--- src/rtl/reg_arb_pkg.sv ---
// Shared types and reset/default constants for the register access arbiter.
package reg_arb_pkg;

    typedef enum logic [1:0] {
        IDLE    = 2'd0,
        ISSUE   = 2'd1,
        WAIT_RD = 2'd2
    } state_t;

    localparam int MIN_REQ          = 2;
    localparam int MAX_REQ          = 8;
    localparam int RST_PTR          = 0;
    localparam int DEF_TIMEOUT      = 255;
    localparam logic RST_BUSY       = 1'b0;

    function automatic int idx_width(input int n_req);
        return (n_req > 1) ? $clog2(n_req) : 1;
    endfunction

endpackage

--- src/rtl/reg_access_arbiter_if.sv ---
// Requester-side bus of the register access arbiter: request fields in, ack/read-return out.
interface reg_access_arbiter_if #(
    parameter int N_REQ      = 2,
    parameter int ADDR_WIDTH = 8,
    parameter int DATA_WIDTH = 32
);
    logic [N_REQ-1:0]                 i_req;
    logic [N_REQ-1:0]                 i_we;
    logic [N_REQ-1:0][ADDR_WIDTH-1:0] i_addr;
    logic [N_REQ-1:0][DATA_WIDTH-1:0] i_wdata;
    logic [N_REQ-1:0]                 o_ack;
    logic [N_REQ-1:0]                 o_rvalid;
    logic [DATA_WIDTH-1:0]            o_rdata;
    logic                             o_rerr;

    // Arbiter side.
    modport slave (
        input  i_req, i_we, i_addr, i_wdata,
        output o_ack, o_rvalid, o_rdata, o_rerr
    );

    // Requester side.
    modport master (
        output i_req, i_we, i_addr, i_wdata,
        input  o_ack, o_rvalid, o_rdata, o_rerr
    );
endinterface

--- src/rtl/reg_access_arbiter_rr_arbiter.sv ---
// Round-robin grant selection: first active request at or after ptr, one-hot result.
module rr_arbiter #(
    parameter int N_REQ = 2,
    parameter int IDX_W = 1
) (
    input  logic [N_REQ-1:0] req,
    input  logic [IDX_W-1:0] ptr,
    output logic [N_REQ-1:0] grant
);

    logic        found;
    int unsigned idx;

    always_comb begin
        grant = '0;
        found = 1'b0;
        idx   = 0;
        for (int unsigned i = 0; i < N_REQ; i++) begin
            idx = 32'(ptr) + i;
            if (idx >= N_REQ) idx = idx - N_REQ;
            if (!found && req[idx]) begin
                grant[idx] = 1'b1;
                found      = 1'b1;
            end
        end
    end

endmodule

--- src/rtl/reg_access_arbiter.sv ---
// Round-robin arbiter serialising N_REQ requesters onto one register block port.
// Optional read timeout enabled by defining REG_ARB_TIMEOUT_EN.
module reg_access_arbiter
    import reg_arb_pkg::*;
#(
    parameter int N_REQ          = 2,
    parameter int ADDR_WIDTH     = 8,
    parameter int DATA_WIDTH     = 32,
    parameter int TIMEOUT_CYCLES = DEF_TIMEOUT
) (
    input  logic                  clk,
    input  logic                  i_reset,
    reg_access_arbiter_if.slave   bus,
    output logic                  o_w_en,
    output logic [ADDR_WIDTH-1:0] o_w_addr,
    output logic [DATA_WIDTH-1:0] o_w_value,
    output logic                  o_r_en,
    output logic [ADDR_WIDTH-1:0] o_r_addr,
    input  logic [DATA_WIDTH-1:0] i_r_value,
    input  logic                  i_r_valid,
    output logic                  o_busy
);

    localparam int IDX_W = idx_width(N_REQ);

    state_t                  state;
    logic [IDX_W-1:0]        ptr;
    logic [IDX_W-1:0]        cur;
    logic [IDX_W-1:0]        grant_idx;
    logic [N_REQ-1:0]        grant_oh;
    logic                    cap_we;
    logic [ADDR_WIDTH-1:0]   cap_addr;
    logic [DATA_WIDTH-1:0]   cap_wdata;

    rr_arbiter #(
        .N_REQ (N_REQ),
        .IDX_W (IDX_W)
    ) u_rr (
        .req   (bus.i_req),
        .ptr   (ptr),
        .grant (grant_oh)
    );

    always_comb begin
        grant_idx = '0;
        for (int unsigned i = 0; i < N_REQ; i++) begin
            if (grant_oh[i]) grant_idx = IDX_W'(i);
        end
    end

`ifdef REG_ARB_TIMEOUT_EN
    logic [31:0] wait_cnt;
`else
    localparam int unused_timeout_cfg = TIMEOUT_CYCLES;
    assign bus.o_rerr = 1'b0;
`endif

    always_ff @(posedge clk) begin
        if (i_reset) begin
            state        <= IDLE;
            ptr          <= IDX_W'(RST_PTR);
            cur          <= '0;
            cap_we       <= 1'b0;
            cap_addr     <= '0;
            cap_wdata    <= '0;
            bus.o_ack    <= '0;
            bus.o_rvalid <= '0;
            bus.o_rdata  <= '0;
            o_w_en       <= 1'b0;
            o_w_addr     <= '0;
            o_w_value    <= '0;
            o_r_en       <= 1'b0;
            o_r_addr     <= '0;
            o_busy       <= RST_BUSY;
`ifdef REG_ARB_TIMEOUT_EN
            bus.o_rerr   <= 1'b0;
            wait_cnt     <= '0;
`endif
        end else begin
            bus.o_ack    <= '0;
            bus.o_rvalid <= '0;
            o_w_en       <= 1'b0;
            o_r_en       <= 1'b0;
            case (state)
                IDLE: begin
                    if (|bus.i_req) begin
                        cur       <= grant_idx;
                        cap_we    <= bus.i_we[grant_idx];
                        cap_addr  <= bus.i_addr[grant_idx];
                        cap_wdata <= bus.i_wdata[grant_idx];
                        ptr       <= (grant_idx == IDX_W'(N_REQ - 1)) ? '0 : grant_idx + 1'b1;
                        state     <= ISSUE;
                        o_busy    <= 1'b1;
                    end
                end
                ISSUE: begin
                    bus.o_ack[cur] <= 1'b1;
                    if (cap_we) begin
                        o_w_en    <= 1'b1;
                        o_w_addr  <= cap_addr;
                        o_w_value <= cap_wdata;
                        state     <= IDLE;
                        o_busy    <= 1'b0;
                    end else begin
                        o_r_en    <= 1'b1;
                        o_r_addr  <= cap_addr;
                        state     <= WAIT_RD;
`ifdef REG_ARB_TIMEOUT_EN
                        wait_cnt  <= '0;
`endif
                    end
                end
                WAIT_RD: begin
                    if (i_r_valid) begin
                        bus.o_rdata       <= i_r_value;
                        bus.o_rvalid[cur] <= 1'b1;
                        state             <= IDLE;
                        o_busy            <= 1'b0;
`ifdef REG_ARB_TIMEOUT_EN
                        bus.o_rerr        <= 1'b0;
                    end else if (wait_cnt == 32'(TIMEOUT_CYCLES - 1)) begin
                        bus.o_rdata       <= '0;
                        bus.o_rvalid[cur] <= 1'b1;
                        bus.o_rerr        <= 1'b1;
                        state             <= IDLE;
                        o_busy            <= 1'b0;
                    end else begin
                        wait_cnt          <= wait_cnt + 1'b1;
`endif
                    end
                end
                default: begin
                    state  <= IDLE;
                    o_busy <= 1'b0;
                end
            endcase
        end
    end

endmodule

--- src/flat_wrapper.sv ---
// flat-port wrapper written by rule: the top's interface ports become plain ports
module reg_access_arbiter_flat import reg_arb_pkg::*;
#(
    parameter int N_REQ          = 2,
    parameter int ADDR_WIDTH     = 8,
    parameter int DATA_WIDTH     = 32,
    parameter int TIMEOUT_CYCLES = DEF_TIMEOUT
)
  (clk, i_reset, o_w_en, o_w_addr, o_w_value, o_r_en, o_r_addr, i_r_value, i_r_valid, o_busy, bus_i_req, bus_i_we, bus_i_addr, bus_i_wdata, bus_o_ack, bus_o_rvalid, bus_o_rdata, bus_o_rerr);
  reg_access_arbiter_if #(.N_REQ(N_REQ), .ADDR_WIDTH(ADDR_WIDTH), .DATA_WIDTH(DATA_WIDTH)) bus_i ();
  input  logic clk;
  input  logic i_reset;
  output logic o_w_en;
  output logic [ADDR_WIDTH-1:0] o_w_addr;
  output logic [DATA_WIDTH-1:0] o_w_value;
  output logic o_r_en;
  output logic [ADDR_WIDTH-1:0] o_r_addr;
  input  logic [DATA_WIDTH-1:0] i_r_value;
  input  logic i_r_valid;
  output logic o_busy;
  input wire logic [$bits(bus_i.i_req)-1:0] bus_i_req;
  input wire logic [$bits(bus_i.i_we)-1:0] bus_i_we;
  input wire logic [$bits(bus_i.i_addr)-1:0] bus_i_addr;
  input wire logic [$bits(bus_i.i_wdata)-1:0] bus_i_wdata;
  output wire logic [$bits(bus_i.o_ack)-1:0] bus_o_ack;
  output wire logic [$bits(bus_i.o_rvalid)-1:0] bus_o_rvalid;
  output wire logic [$bits(bus_i.o_rdata)-1:0] bus_o_rdata;
  output wire logic [$bits(bus_i.o_rerr)-1:0] bus_o_rerr;
  assign bus_i.i_req = bus_i_req;
  assign bus_i.i_we = bus_i_we;
  assign bus_i.i_addr = bus_i_addr;
  assign bus_i.i_wdata = bus_i_wdata;
  assign bus_o_ack = bus_i.o_ack;
  assign bus_o_rvalid = bus_i.o_rvalid;
  assign bus_o_rdata = bus_i.o_rdata;
  assign bus_o_rerr = bus_i.o_rerr;
  reg_access_arbiter #(.N_REQ(N_REQ), .ADDR_WIDTH(ADDR_WIDTH), .DATA_WIDTH(DATA_WIDTH), .TIMEOUT_CYCLES(TIMEOUT_CYCLES)) u_core (.clk(clk), .i_reset(i_reset), .bus(bus_i), .o_w_en(o_w_en), .o_w_addr(o_w_addr), .o_w_value(o_w_value), .o_r_en(o_r_en), .o_r_addr(o_r_addr), .i_r_value(i_r_value), .i_r_valid(i_r_valid), .o_busy(o_busy));
endmodule
--- config.mk ---
export PLATFORM = asap7
export DESIGN_NAME = reg_access_arbiter_flat
export DESIGN_NICKNAME = d
export VERILOG_FILES = /design/src/rtl/reg_arb_pkg.sv /design/src/rtl/reg_access_arbiter_if.sv /design/src/rtl/reg_access_arbiter_rr_arbiter.sv /design/src/rtl/reg_access_arbiter.sv /design/src/flat_wrapper.sv
export SDC_FILE = /design/constraint.sdc
export NUM_CORES = 1
export LEC_CHECK = 0
export BUFFER_PORTS_ARGS = -buffer_cell BUFx2_ASAP7_75t_R
export CORE_MARGIN = 2
export CORE_UTILIZATION = 54
export CORNER = WC
export DETAILED_ROUTE_END_ITERATION = 8
export PLACE_DENSITY = 0.85
export SLEW_MARGIN = 10
export SYNTH_ARGS = -nofsm -noshare
export SYNTH_HDL_FRONTEND = slang
export SYNTH_SLANG_ARGS = --single-unit
--- constraint.sdc ---
# times in ps, capacitances in fF
create_clock -name clk -period 400 [get_ports clk]
set_input_delay 80 -clock clk [delete_from_list [all_inputs] [get_ports clk]]
set_output_delay 80 -clock clk [all_outputs]
set_load 2 [all_outputs]
# --- Yosys cells after proc, flatten, opt, wreduce, memory -nomap -nowiden ---
# Index checks and enable logic that the tools add are counted.
word_totals:
  ff_bits: 132
  inputBits: 119
classes:
  n_addsub: 4
  n_lt_le_gt_ge: 9
  n_eq_ne: 5
  muxes: 33
  bitwise_logic: 5
  n_reduce_logical: 15
ops:
  columns: ["operator", "count"]
  rows:
  - ["$mux 32", 4]
  - ["$ge 32x1->1 const B", 2]
  - ["$lt 32x2->1 const B", 2]
  - ["$mux 1", 17]
  - ["$mux 8", 2]
  - ["$mux 2", 5]
  - ["$reduce_and 2->1", 5]
  - ["$pmux 2 s3", 1]
  - ["$logic_and 1x1->1", 4]
  - ["$lt 1x2->1 const B", 2]
  - ["$ne 2x1->1 const B", 2]
  - ["$not 1->1", 4]
  - ["$reduce_or 2->1", 2]
  - ["$demux 1 s1", 3]
  - ["$pmux 1 s3", 1]
  - ["$reduce_and 3->1", 1]
  - ["$reduce_or 3->1", 1]
  - ["$sub 1x2->3 const B", 1]
  - ["$sub 2x2->3 const B", 1]
  - ["$add 1x1->2 const B", 1]
  - ["$eq 2x1->1 const B", 1]
  - ["$eq 2x2->1 const B", 1]
  - ["$ge 1x2->1 const B", 1]
  - ["$ge 2x2->1 const B", 1]
  - ["other kinds (6)", 6]

# --- Longest topological paths before layout ---
# Gate-level depths: netlist of the first run.
logic_depth:
  word_depth: 12
  mapped_depth: 6

# --- By module ---
# A second synthesis of the first run with hierarchy kept.
unflattened:
  cells_unflattened: 678
  area_unflattened_um2: 91.358
by_module_without_submodules:
  columns: ["mod", "n_inst", "cells_per_inst", "area_each_um2", "seq_area_each_um2"]
  rows:
  - ["reg_access_arbiter", 1, 675, 91.081, 38.491]
  - ["rr_arbiter", 1, 3, 0.277, 0.000]

# --- Worst setup path before layout of the first run ---
# No wires, ideal clock.
synth_timing:
  path_kind: "register to register"
  from: "reg u_core.ptr"
  to: "reg u_core.cap_wdata[10]"
  setup_time_ps: 28.8
  arrival_time_ps: 312.2
  t_required_ps: 371.2
  path_slack_ps: 59.0
  path_stages_with_launch: 5
  path_buffers: 1
  synth_period_minus_slack_ps: 341.0
  cell_sequence: "DFFHQNx1 > NAND2x1 > BUFx2 > AND5x1 > OA31x2"
synth_via:
  elab_chain_cells: 12
  word_cells_on_any_way: 30
  classes_between: "add/sub (3); order compare (6); mux (16); bitwise (1); reduce/logical (4)"
synth_lines:
  columns: ["item", "line_no", "source"]
  rows:
  - ["start: declaration", "reg_access_arbiter.sv:27", "logic [IDX_W-1:0] ptr;"]
  - ["start signal: assignment", "reg_access_arbiter.sv:61", "ptr <= IDX_W'(RST_PTR);"]
  - ["start signal: assignment", "reg_access_arbiter.sv:91", "ptr <= (grant_idx == IDX_W'(N_REQ - 1)) ? '0 : grant_idx + 1'b1;"]
  - ["$add 1x1->2 (tied with other cells)", "reg_access_arbiter_rr_arbiter.sv:19", "idx = 32'(ptr) + i;"]
  - ["$sub 2x2->3 (tied with other cells)", "reg_access_arbiter_rr_arbiter.sv:20", "if (idx >= N_REQ) idx = idx - N_REQ;"]
  - ["$mux 32 (tied with other cells)", "reg_access_arbiter_rr_arbiter.sv:20", null]
  - ["$ge 32x1->1 (not written as such) (tied with other cells)", "reg_access_arbiter_rr_arbiter.sv:22", "grant[idx] = 1'b1;"]
  - ["$logic_and 1x1->1 (not written as such) or $mux 1 (tied branches)", "reg_access_arbiter_rr_arbiter.sv:22", null]
  - ["$mux 1 (not written as such) or $demux 1 s1 (tied branches)", "reg_access_arbiter_rr_arbiter.sv:22", null]
  - ["$demux 1 s1 or $mux 2 (tied branches)", "reg_access_arbiter_rr_arbiter.sv:22, reg_access_arbiter_rr_arbiter.sv:21", null]
  - ["$or 2x2->2 (no line)", null, null]
  - ["$mux 2 (*)", "reg_access_arbiter_rr_arbiter.sv:21", "if (!found && req[idx]) begin"]
  - ["$mux 1 (*)", "reg_access_arbiter.sv:47", "if (grant_oh[i]) grant_idx = IDX_W'(i);"]
  - ["$mux 32 (not written as such) (*) (2 in a row)", "reg_access_arbiter.sv:90", "cap_wdata <= bus.i_wdata[grant_idx];"]
  - ["end signal: assignment", "reg_access_arbiter.sv:90", null]
  - ["end: declaration", "reg_access_arbiter.sv:33", "logic [DATA_WIDTH-1:0] cap_wdata;"]
# Every way passes the cells marked *; elsewhere a longest branch is shown, timed or not. The select of a mux whose other input is x is not followed.
# A chain may end at the register's enable or synchronous reset.

# --- Worst setup path in the final report of the first run ---
layout_timing:
  from: "reg u_core.state[1]"
  to: "reg u_core.cap_wdata[21]"
layout_via:
  elab_chain_cells: 2
layout_lines:
  columns: ["item", "line_no", "source"]
  rows:
  - ["start: declaration", "reg_access_arbiter.sv:26", "state_t state;"]
  - ["start signal: assignment", "reg_access_arbiter.sv:60", "state <= IDLE;"]
  - ["start signal: assignment", "reg_access_arbiter.sv:92", "state <= ISSUE;"]
  - ["start signal: assignment", "reg_access_arbiter.sv:102", "state <= IDLE;"]
  - ["$logic_not 2->1", "reg_access_arbiter.sv:84", "case (state)"]
  - ["$reduce_and 2->1 (no line)", null, null]
# No other way between the ends.

==> reports/metrics.yaml, run 1 <==
cts_htree_levels: 4
cts_tree: "done"
antenna_cells: 0
grt-busiest-layer: "M2"
yosys-top-cells-area: "DFFHQNx1 (39%), OA31x2 (9.1%), OA211x2 (8.9%)"
grt_use_m2_pct: 18.4
p_comb_share_pct: 17.2
max_freq_mhz: 2650
ff_latch_area_um2: 38.5
worstReg2RegEnd: "u_core.cap_wdata[21]"
multiInputGateArea_um2: 44.8
internal_power_uw: 641
drt-pass1-iter-count: 4
hold_viol_final: 0
slew_violations: 0
cts.sinks: 132
wire_per_inst_um: 2.60
use_m3_pct: 15.8
drt_wl_total_mm: 2.45
seqPwrFrac_pct: 40.8
ios: 207
post-route-util_pct: 64.7
via_per_inst: 7.83
cts_buffer_depth: 2
dp_cells: 908
power_density_nw_per_um2: 7570
dp_slack_ps: 27.3
drv_cap: 0
p_switching_uw: 229
root_buffer: "BUFx4"
ys_seq_area_share_pct: 39.1
gr-usage-all-layers_pct: 9.33
ff2ff_setup_slack_ps: 23
whs_endpoint: "u_core.cap_wdata[1]"
syn_area_um2: 98.4
hold_start: "bus_i_wdata[33]"
route.vias.total: 7371
leakage_uw: 1.44
post-dp-hpwl_mm: 1.79
peakVddDrop_mv: 3.66
die_y_um: 17.5
grt_pass1_wl_mm: 3.63
cp-end-kind: "flip-flop"
io_buffers: 205
ys_ff_latch: 132
fp.dieW_um: 17.5
syn_nets: 811
critPathMaxFanout: 23
synth_top_area_cell: "DFFHQNx1"
drc_errors: 0
hold_path_class: "in -> reg"
r2r_cells: 4
gp_congestion: 0.607
status: "finished clean"
finClkSkew_ps: 6.91
max_slew_margin_pct: 30.3
critPathKind: "reg -> reg"
clkTransAtPathRegs_ps: 23
swShare_pct: 26.3
r2r_start: "u_core.state[1]"
layout.nets: 949
avgSynthCellArea_um2: 0.142
n_fill_cell: 804
grt_pass1_vias: 6750
power.share.clock_pct: 42.1
dieArea_um2: 306
yosysUniqueCellTypes: 26
drt-initial-drc-count: 196
yosysWarnings: 1
worstSkewPairLatency_ps: 121
core-area_um2: 178
cts_buffers: 17
synthesis.instances: 692
crit_path_start_kind: "flip-flop"
layout-drive-gt1-share_pct: 47.3
postCtsResizedCells: 0
worstHoldPathCells: 3
stdcell_count: 941
start_util_pct: 55.3
post-route-period-util_pct: 94.2
setup_tns_ps: 0
layout_min_cycle_time_ps: 377
grt_use_m4_pct: 5.84
fin_ws_ps: 23.0
grt_max_degree: 53
power_uw: 871
arrival_ps: 476
rsz0062_at_grt: "no"
setup_viol: 0
synth.top_cell.area_share_pct: 39.1
row_count: 49
worst_ep_required_time_ps: 499
grt_overflow: 0
syn2layout_area_growth_pct: 17.0
ant_nets: 0
tightest_slew_ps: 223
[worst max-delay path by stage]
| stage | from | end | cells after the start |
|---|---|---|---|
| floorplan | u_core.ptr | u_core.cap_wdata[10] | 4 |
| global placement | u_core.state[1] | u_core.cap_we | 4 |
| CTS | u_core.state[1] | u_core.cap_wdata[21] | 4 |
| global route | u_core.state[1] | u_core.cap_wdata[26] | 4 |
| finish | u_core.state[1] | u_core.cap_wdata[21] | 4 |
| detailed placement | u_core.state[1] | u_core.cap_wdata[21] | 4 |
[what timing repair did]
| item | in CTS | in global routing |
|---|---|---|
| hold buffers | 0 | 1 |
| endpoints found under the hold margin | 0 | 1 |
| setup buffers | 0 | 0 |
[power by group through the flow]
stage                     clock [µW]  combinational [µW]  sequential (µW)
after floorplan                    0                 125              362
after global placement             0                 147              365
after detailed placement           0                 149              365
after CTS                        368                 149              355
after global routing             379                 156              356
final                            366                 150              355
[layout make-up]
cell class | instances | share of cell area [%]
tie | 1 | 0.0380
timing repair buffer | 236 | 15.9
multi-input combinational | 348 | 38.9
tap | 98 | 2.48
sequential | 132 | 33.5
inverter | 94 | 3.66
clock inverter | 9 | 0.937
clock buffer | 23 | 4.60
[critical path, stage by stage (launching register included)]
cell	delay, ps
DFFHQNx3	131
OA211x2	77
BUFx5	64
NOR2x1	31
OA31x2	45
[through the flow]
step | hold WS, ps | instance area, µm²
4_1_cts | 0.145 | 115
2_1_floorplan | 82.3 | 98.4
5_1_grt | 20.8 | 115
6_report | 28.5 | 115
3_5_place_dp | 85.1 | 109
3_3_place_gp | 85.5 | 109
[kinds of logic after synthesis]
group | count (synthesis) | share of synthesized area (%)
compound gates | 170 | 27.2
simple gates | 178 | 18.4
flops | 132 | 39.1
buf+inv | 211 | 15.3
other cells | 1 | 0.0444
[cell usage in the layout (no fill, tap or decap), types with 4 or more instances in the layout]
cell	count
DFFHQNx1	129
AND5x1	41
OA211x2	75
OA21x2	4
BUFx5	6
OR4x1	32
NOR2x1	45
AND4x1	51
BUFx10	19
BUFx6f	11
BUFx2	217
OA31x2	41
AOI211x1	48
INVx3	5
INVx1	89
[flip-flops by register name (all words and copies together) (netlist names)]
register and count:
u_core.o_r_en 1, u_core.bus.o_ack 2, u_core.cap_we 1, u_core.o_w_value 32
u_core.cap_wdata 32, u_core.o_r_addr 8, u_core.o_w_addr 8, u_core.o_busy 1
u_core.ptr 1, u_core.bus.o_rdata 32, u_core.cur 1, u_core.cap_addr 8
u_core.o_w_en 1, u_core.state 2, u_core.bus.o_rvalid 2
[cells in the mapped netlist]
master    number
BUFx3         17
BUFx4f         7
AOI211x1      48
AND2x2         1
NAND2x1        1
OR3x1          2
AND3x4         1
AND3x1         3
INVx2          1
AND5x1        41
BUFx2         73
AOI21x1        1
DFFHQNx1     132
OR3x2          1
OA31x2        41
OR4x1         32
BUFx6f        17
INVx3          1
TIELOx1        1
AO21x1         1
NOR2x1        45
BUFx12f        3
OA211x2       75
AND4x1        51
INVx1         92
OA21x2         4
[per-layer routing]
| layer | wire [µm] | up-vias |
|---|---|---|
| M1 | - | 2780 |
| M2 | 799 | 3811 |
| M3 | 1020 | 598 |
| M4 | 362 | 174 |
| M5 | 254 | 4 |
| M6 | 0 | 4 |
| M7 | 11 | - |
No activity file was read; power rests on OpenSTA's default activity.
==> run 2, diff against run 1 <==
--- a/config.mk
+++ b/config.mk
@@ -5,6 +5,7 @@
 export SDC_FILE = /design/constraint.sdc
 export NUM_CORES = 1
 export LEC_CHECK = 0
+export ABC_AREA = 1
 export BUFFER_PORTS_ARGS = -buffer_cell BUFx2_ASAP7_75t_R
 export CORE_MARGIN = 2
 export CORE_UTILIZATION = 54
==> constraint.sdc (replaced) <==
# times in ps, capacitances in fF
create_clock -name clk -period 400 [get_ports clk]
set_input_delay 80 -clock clk [delete_from_list [all_inputs] [get_ports clk]]
set_output_delay 80 -clock clk [all_outputs]
set_load 5 [all_outputs]
==> reports/metrics.yaml, run 2 <==
cts_buffer_depth: 2
synth.cells.most_frequent: "INVx1 (207), AOI21x1 (162), DFFHQNx1 (132)"
hold_viol_final: 0
ant_nets: 0
antenna_cells: 0
max_slew_margin_pct: 33.6
post-route-period-util_pct: 92.0
leakage_uw: 1.49
p_switching_uw: 237
fin_ws_ps: 32.0
p_comb_share_pct: 19.9
power_density_nw_per_um2: 7070
grt_pass1_vias: 6940
yosysWarnings: 1
drv_cap: 0
ys_ff_latch: 132
cp_cell_sequence: "NAND2x2 > NOR2x2 > BUFx6f > OR2x2 > AOI21x1"
max_freq_mhz: 2720
critPathMaxStageDelay_ps: 108
setup_tns_ps: 0
start_util_pct: 55.9
largestRegisters: "u_core.bus.o_rdata (32), u_core.cap_wdata (32), u_core.o_w_value (32)"
clkTransAtPathRegs_ps: 22
mostFrequentLayoutCells: "BUFx2 (243), INVx1 (206), AOI21x1 (162)"
root_buffer: "BUFx4"
synthArstFlopShare_pct: 0
r2r_cells: 5
finClkSkew_ps: 7.34
fp.dieW_um: 17.6
power_uw: 870
hold_path_class: "in -> reg"
grt_max_degree: 43
row_count: 49
drt-initial-drc-count: 129
syn_nets: 920
cts.sinks: 132
synth.most_common_cell: "INVx1"
worstHoldPathCells: 4
cp_slowest_cell: "DFFHQNx1"
postCtsSetupBuffers: 0
syn_area_um2: 100
cts_htree_levels: 4
seqPwrFrac_pct: 40.5
synth_top_area_cell: "DFFHQNx1"
peakVddDrop_mv: 2.60
grt_pass1_wl_mm: 3.44
rsz0062_at_grt: "no"
tightest_slew_ps: 213
yosys-top-cells-area: "DFFHQNx1 (38%), AOI21x1 (19%), OAI21x1 (13%)"
ys_seq_area_share_pct: 38.4
critPathKind: "reg -> reg"
power.share.clock_pct: 39.6
critPathMaxFanout: 40
cts_buffers: 17
cp-end-kind: "flip-flop"
post-dp-hpwl_mm: 1.67
io_buffers: 205
layout_min_cycle_time_ps: 368
drt-pass1-iter-count: 4
swShare_pct: 27.3
arrival_ps: 461
wire_per_inst_um: 1.92
layout-drive-gt1-share_pct: 33.4
internal_power_uw: 631
syn2layout_area_growth_pct: 22.8
layout.nets: 1136
dp_slack_ps: 41.5
die_y_um: 17.6
core-area_um2: 179
layout_commonest_cell: "BUFx2"
slew_violations: 0
grt_overflow: 0
yosysUniqueCellTypes: 22
crit_path_start_kind: "flip-flop"
worstSkewPairLatency_ps: 123
setup_viol: 0
avgSynthCellArea_um2: 0.125
gp_congestion: 0.562
synth_flop_cell: "DFFHQNx1"
via_per_inst: 6.30
route.vias.total: 7099
cts_tree: "done"
status: "finished clean"
synth.top_cell.area_share_pct: 38.4
drt_wl_total_mm: 2.17
holdWs_ps: 11.6
worst_ep_required_time_ps: 493
ios: 207
gr-usage-all-layers_pct: 8.60
synthesis.instances: 801
post-route-util_pct: 68.6
drc_errors: 0
dieArea_um2: 311
## run 2: cell types whose count changed in the layout (fill, tap and decap cells not counted), moves of 26 or more
cell / before / now
AOI21x1: 1 / 162
AND4x1: 51 / 0
OA211x2: 75 / 0
OA31x2: 41 / 0
OAI21x1: 0 / 115
NOR2x1: 45 / 6
OR4x1: 32 / 0
AND5x1: 41 / 0
OR2x2: 0 / 40
INVx1: 89 / 206
BUFx2: 217 / 243
## run 2: stage by stage
step	cells	area, µm²
global placement	1063	115
detailed placement	1063	115
finish	1126	123
CTS	1125	123
global route	1126	123
floorplan	801	100
## run 2: area by class of cell
cell class	count	area, µm²
Clock buffer	27	5.48
Clock inverter	3	0.277
Fill cell	898	56.3
Inverter	210	9.32
Multi-Input combinational cell	394	46.6
Sequential cell	132	38.5
Tap cell	98	2.86
Tie cell	1	0.0437
Timing Repair Buffer	261	20.0
## run 2: power groups by stage
stage	Sequential, µW	Combinational (µW)	Clock (µW)
finish	353	173	345
global route	354	183	359
CTS	353	174	349
detailed placement	363	169	0
global placement	362	168	0
floorplan	361	138	0
## run 2: layer usage
layer | wire length (µm) | GRT usage (%)
M7 | 0 | 0
M6 | 0 | 0
M5 | 174 | 4.46
M4 | 272 | 4.43
M3 | 917 | 15.2
M2 | 801 | 18.4
## run 2: worst paths after layout
kind                        startpoint                     to  slack [ps]
setup / recovery       u_core.state[1]    u_core.cap_wdata[1]          32
hold / removal            i_r_value[6]  u_core.bus.o_rdata[6]          12
setup reg to reg       u_core.state[1]    u_core.cap_wdata[1]          32
hold reg to reg   u_core.cap_wdata[28]   u_core.o_w_value[28]          69
## run 2: critical path, delay by kind of cell, from the launching register on
family	cells	cell delay, ps
AO/OA/AOI/OAI	1	18
AND/OR/NAND/NOR	3	141
flip-flops	1	108
buffers and inverters	1	60
## run 2: repair_timing
item                                   4_1_cts  5_1_grt
hold buffers                                32        1
gates resized for setup                      0        0
endpoints found under the hold margin       32        1
## run 2: logic make-up (layout without fill, tap and decap cells)
| group | Yosys count | in the layout | share of synthesized area [%] |
|---|---|---|---|
| buffers and inverters | 274 | 501 | 15.1 |
| AND/OR/NAND/NOR | 66 | 66 | 6.15 |
| flip-flops | 132 | 132 | 38.4 |
| other | 1 | 1 | 0.0436 |
| AO/OA/AOI/OAI | 328 | 328 | 40.3 |
==> run 3, diff against run 2 <==
--- a/config.mk
+++ b/config.mk
@@ -11,7 +11,7 @@
 export CORE_UTILIZATION = 54
 export CORNER = WC
 export DETAILED_ROUTE_END_ITERATION = 8
-export PLACE_DENSITY = 0.85
+export PLACE_DENSITY = 0.82
 export SLEW_MARGIN = 10
 export SYNTH_ARGS = -nofsm -noshare
 export SYNTH_HDL_FRONTEND = slang
==> reports/metrics.yaml, run 3 (synthesis gave the netlist of run 2 again) <==
drv_cap: 0
syn2layout_area_growth_pct: 23.7
cts_buffer_depth: 2
core-area_um2: 179
hold_viol_final: 0
stdcell_count: 1125
grt_max_degree: 52
cts.sinks: 132
largestRegisters: "u_core.bus.o_rdata (32), u_core.cap_wdata (32), u_core.o_w_value (32)"
critPathKind: "reg -> reg"
dieArea_um2: 311
route.vias.total: 7048
drt-m2-wl_um: 806
layout_commonest_cell: "BUFx2"
drt-pass1-iter-count: 4
drc_errors: 0
dr_wl_m3_um: 947
seqPwrFrac_pct: 37.8
grt_pass1_wl_mm: 3.40
power.share.clock_pct: 43.7
wire_per_inst_um: 1.93
power_density_nw_per_um2: 7520
die_y_um: 17.6
max_slew_margin_pct: 24.4
clkTransAtPathRegs_ps: 23
tightest_slew_ps: 242
crit_path_start_kind: "flip-flop"
gp_congestion: 0.544
grt_pass1_vias: 6686
cts_tree: "done"
status: "finished clean"
cp-end-kind: "flip-flop"
drt_wl_total_mm: 2.17
dp_cells: 1061
p_switching_uw: 245
ff_latch_area_um2: 38.5
layout_min_cycle_time_ps: 384
n_fill_cell: 931
multiInputGateArea_um2: 46.6
internal_power_uw: 685
grt_overflow: 0
via_per_inst: 6.26
ant_nets: 0
drt-initial-drc-count: 130
cts_buffers: 17
routed-wl-m4_um: 258
root_buffer: "BUFx4"
max_freq_mhz: 2610
rsz0062_at_grt: "no"
row_count: 49
arrival_ps: 478
finClkSkew_ps: 7.56
setup_tns_ps: 0
worst_ep_required_time_ps: 494
setup_viol: 0
post-dp-hpwl_mm: 1.62
post-route-period-util_pct: 95.9
layout.nets: 1133
mostFrequentLayoutCells: "BUFx2 (238), INVx1 (206), AOI21x1 (162)"
worstHoldPathCells: 4
critPathMaxFanout: 40
p_comb_share_pct: 18.5
power_uw: 932
dp_slack_ps: 28.1
start_util_pct: 55.9
worstSkewPairLatency_ps: 122
fin_ws_ps: 16.3
gr-usage-all-layers_pct: 8.58
swShare_pct: 26.3
cts_htree_levels: 4
fp.dieW_um: 17.6
peakVddDrop_mv: 3.33
hold_path_class: "in -> reg"
layout-drive-gt1-share_pct: 33.3
postCtsResizedCells: 0
slew_violations: 0
io_buffers: 205
ios: 207
r2r_cells: 5
leakage_uw: 1.51
antenna_cells: 0
-- run 3: through the flow --
stage	utilization [%]	area, µm²	hold WS (ps)
3_5_place_dp	63.9	115	76.5
6_report	69.1	124	12.8
3_3_place_gp	63.9	115	75.8
2_1_floorplan	-	100	74.6
4_1_cts	69.1	124	8.43
5_1_grt	69.1	124	4.62
-- run 3: path summary, 6_finish.rpt --
check	from	endpoint	slack, ps
max	u_core.state[0]	u_core.o_w_value[5]	16
min	i_r_value[14]	u_core.bus.o_rdata[14]	13
max reg2reg	u_core.state[0]	u_core.o_w_value[5]	16
min reg2reg	u_core.cap_wdata[23]	u_core.o_w_value[23]	70
-- run 3: power by group through the flow --
stage	Clock, µW	Combinational, µW	Sequential, µW
3_5_place_dp	0	169	363
2_1_floorplan	0	138	361
4_1_cts	411	174	353
6_report	407	173	353
3_3_place_gp	0	168	363
5_1_grt	423	182	353
-- run 3: final cells by class --
| cell class | count | area share, % |
|---|---|---|
| inverter | 210 | 7.52 |
| timing repair buffer | 258 | 15.9 |
| tie | 1 | 0.0353 |
| clock inverter | 3 | 0.247 |
| clock buffer | 29 | 5.39 |
| tap | 98 | 2.31 |
| multi-input combinational | 394 | 37.6 |
| sequential | 132 | 31.1 |
-- run 3: what timing repair did --
action | CTS | global route
hold buffers | 32 | 0
setup buffers | 0 | 0
hold endpoints to repair | 32 | 0
-- run 3: critical path, stage by stage, from the launching register on --
cell      delay (ps)
DFFHQNx1         113
INVx1             39
AND3x1            61
BUFx6f            69
OAI21x1           32
AOI21x1           23
-- run 3: metal layers --
| metal | global-route usage (%) | part of all wire [%] | vias to the layer above |
|---|---|---|---|
| M7 | 0 | 0 | - |
| M6 | 0 | 0 | 0 |
| M5 | 4.11 | 7.1 | 0 |
| M4 | 4.47 | 12 | 124 |
| M3 | 15.6 | 44 | 356 |
| M2 | 18.2 | 37 | 3625 |
| M1 | - | - | 2943 |
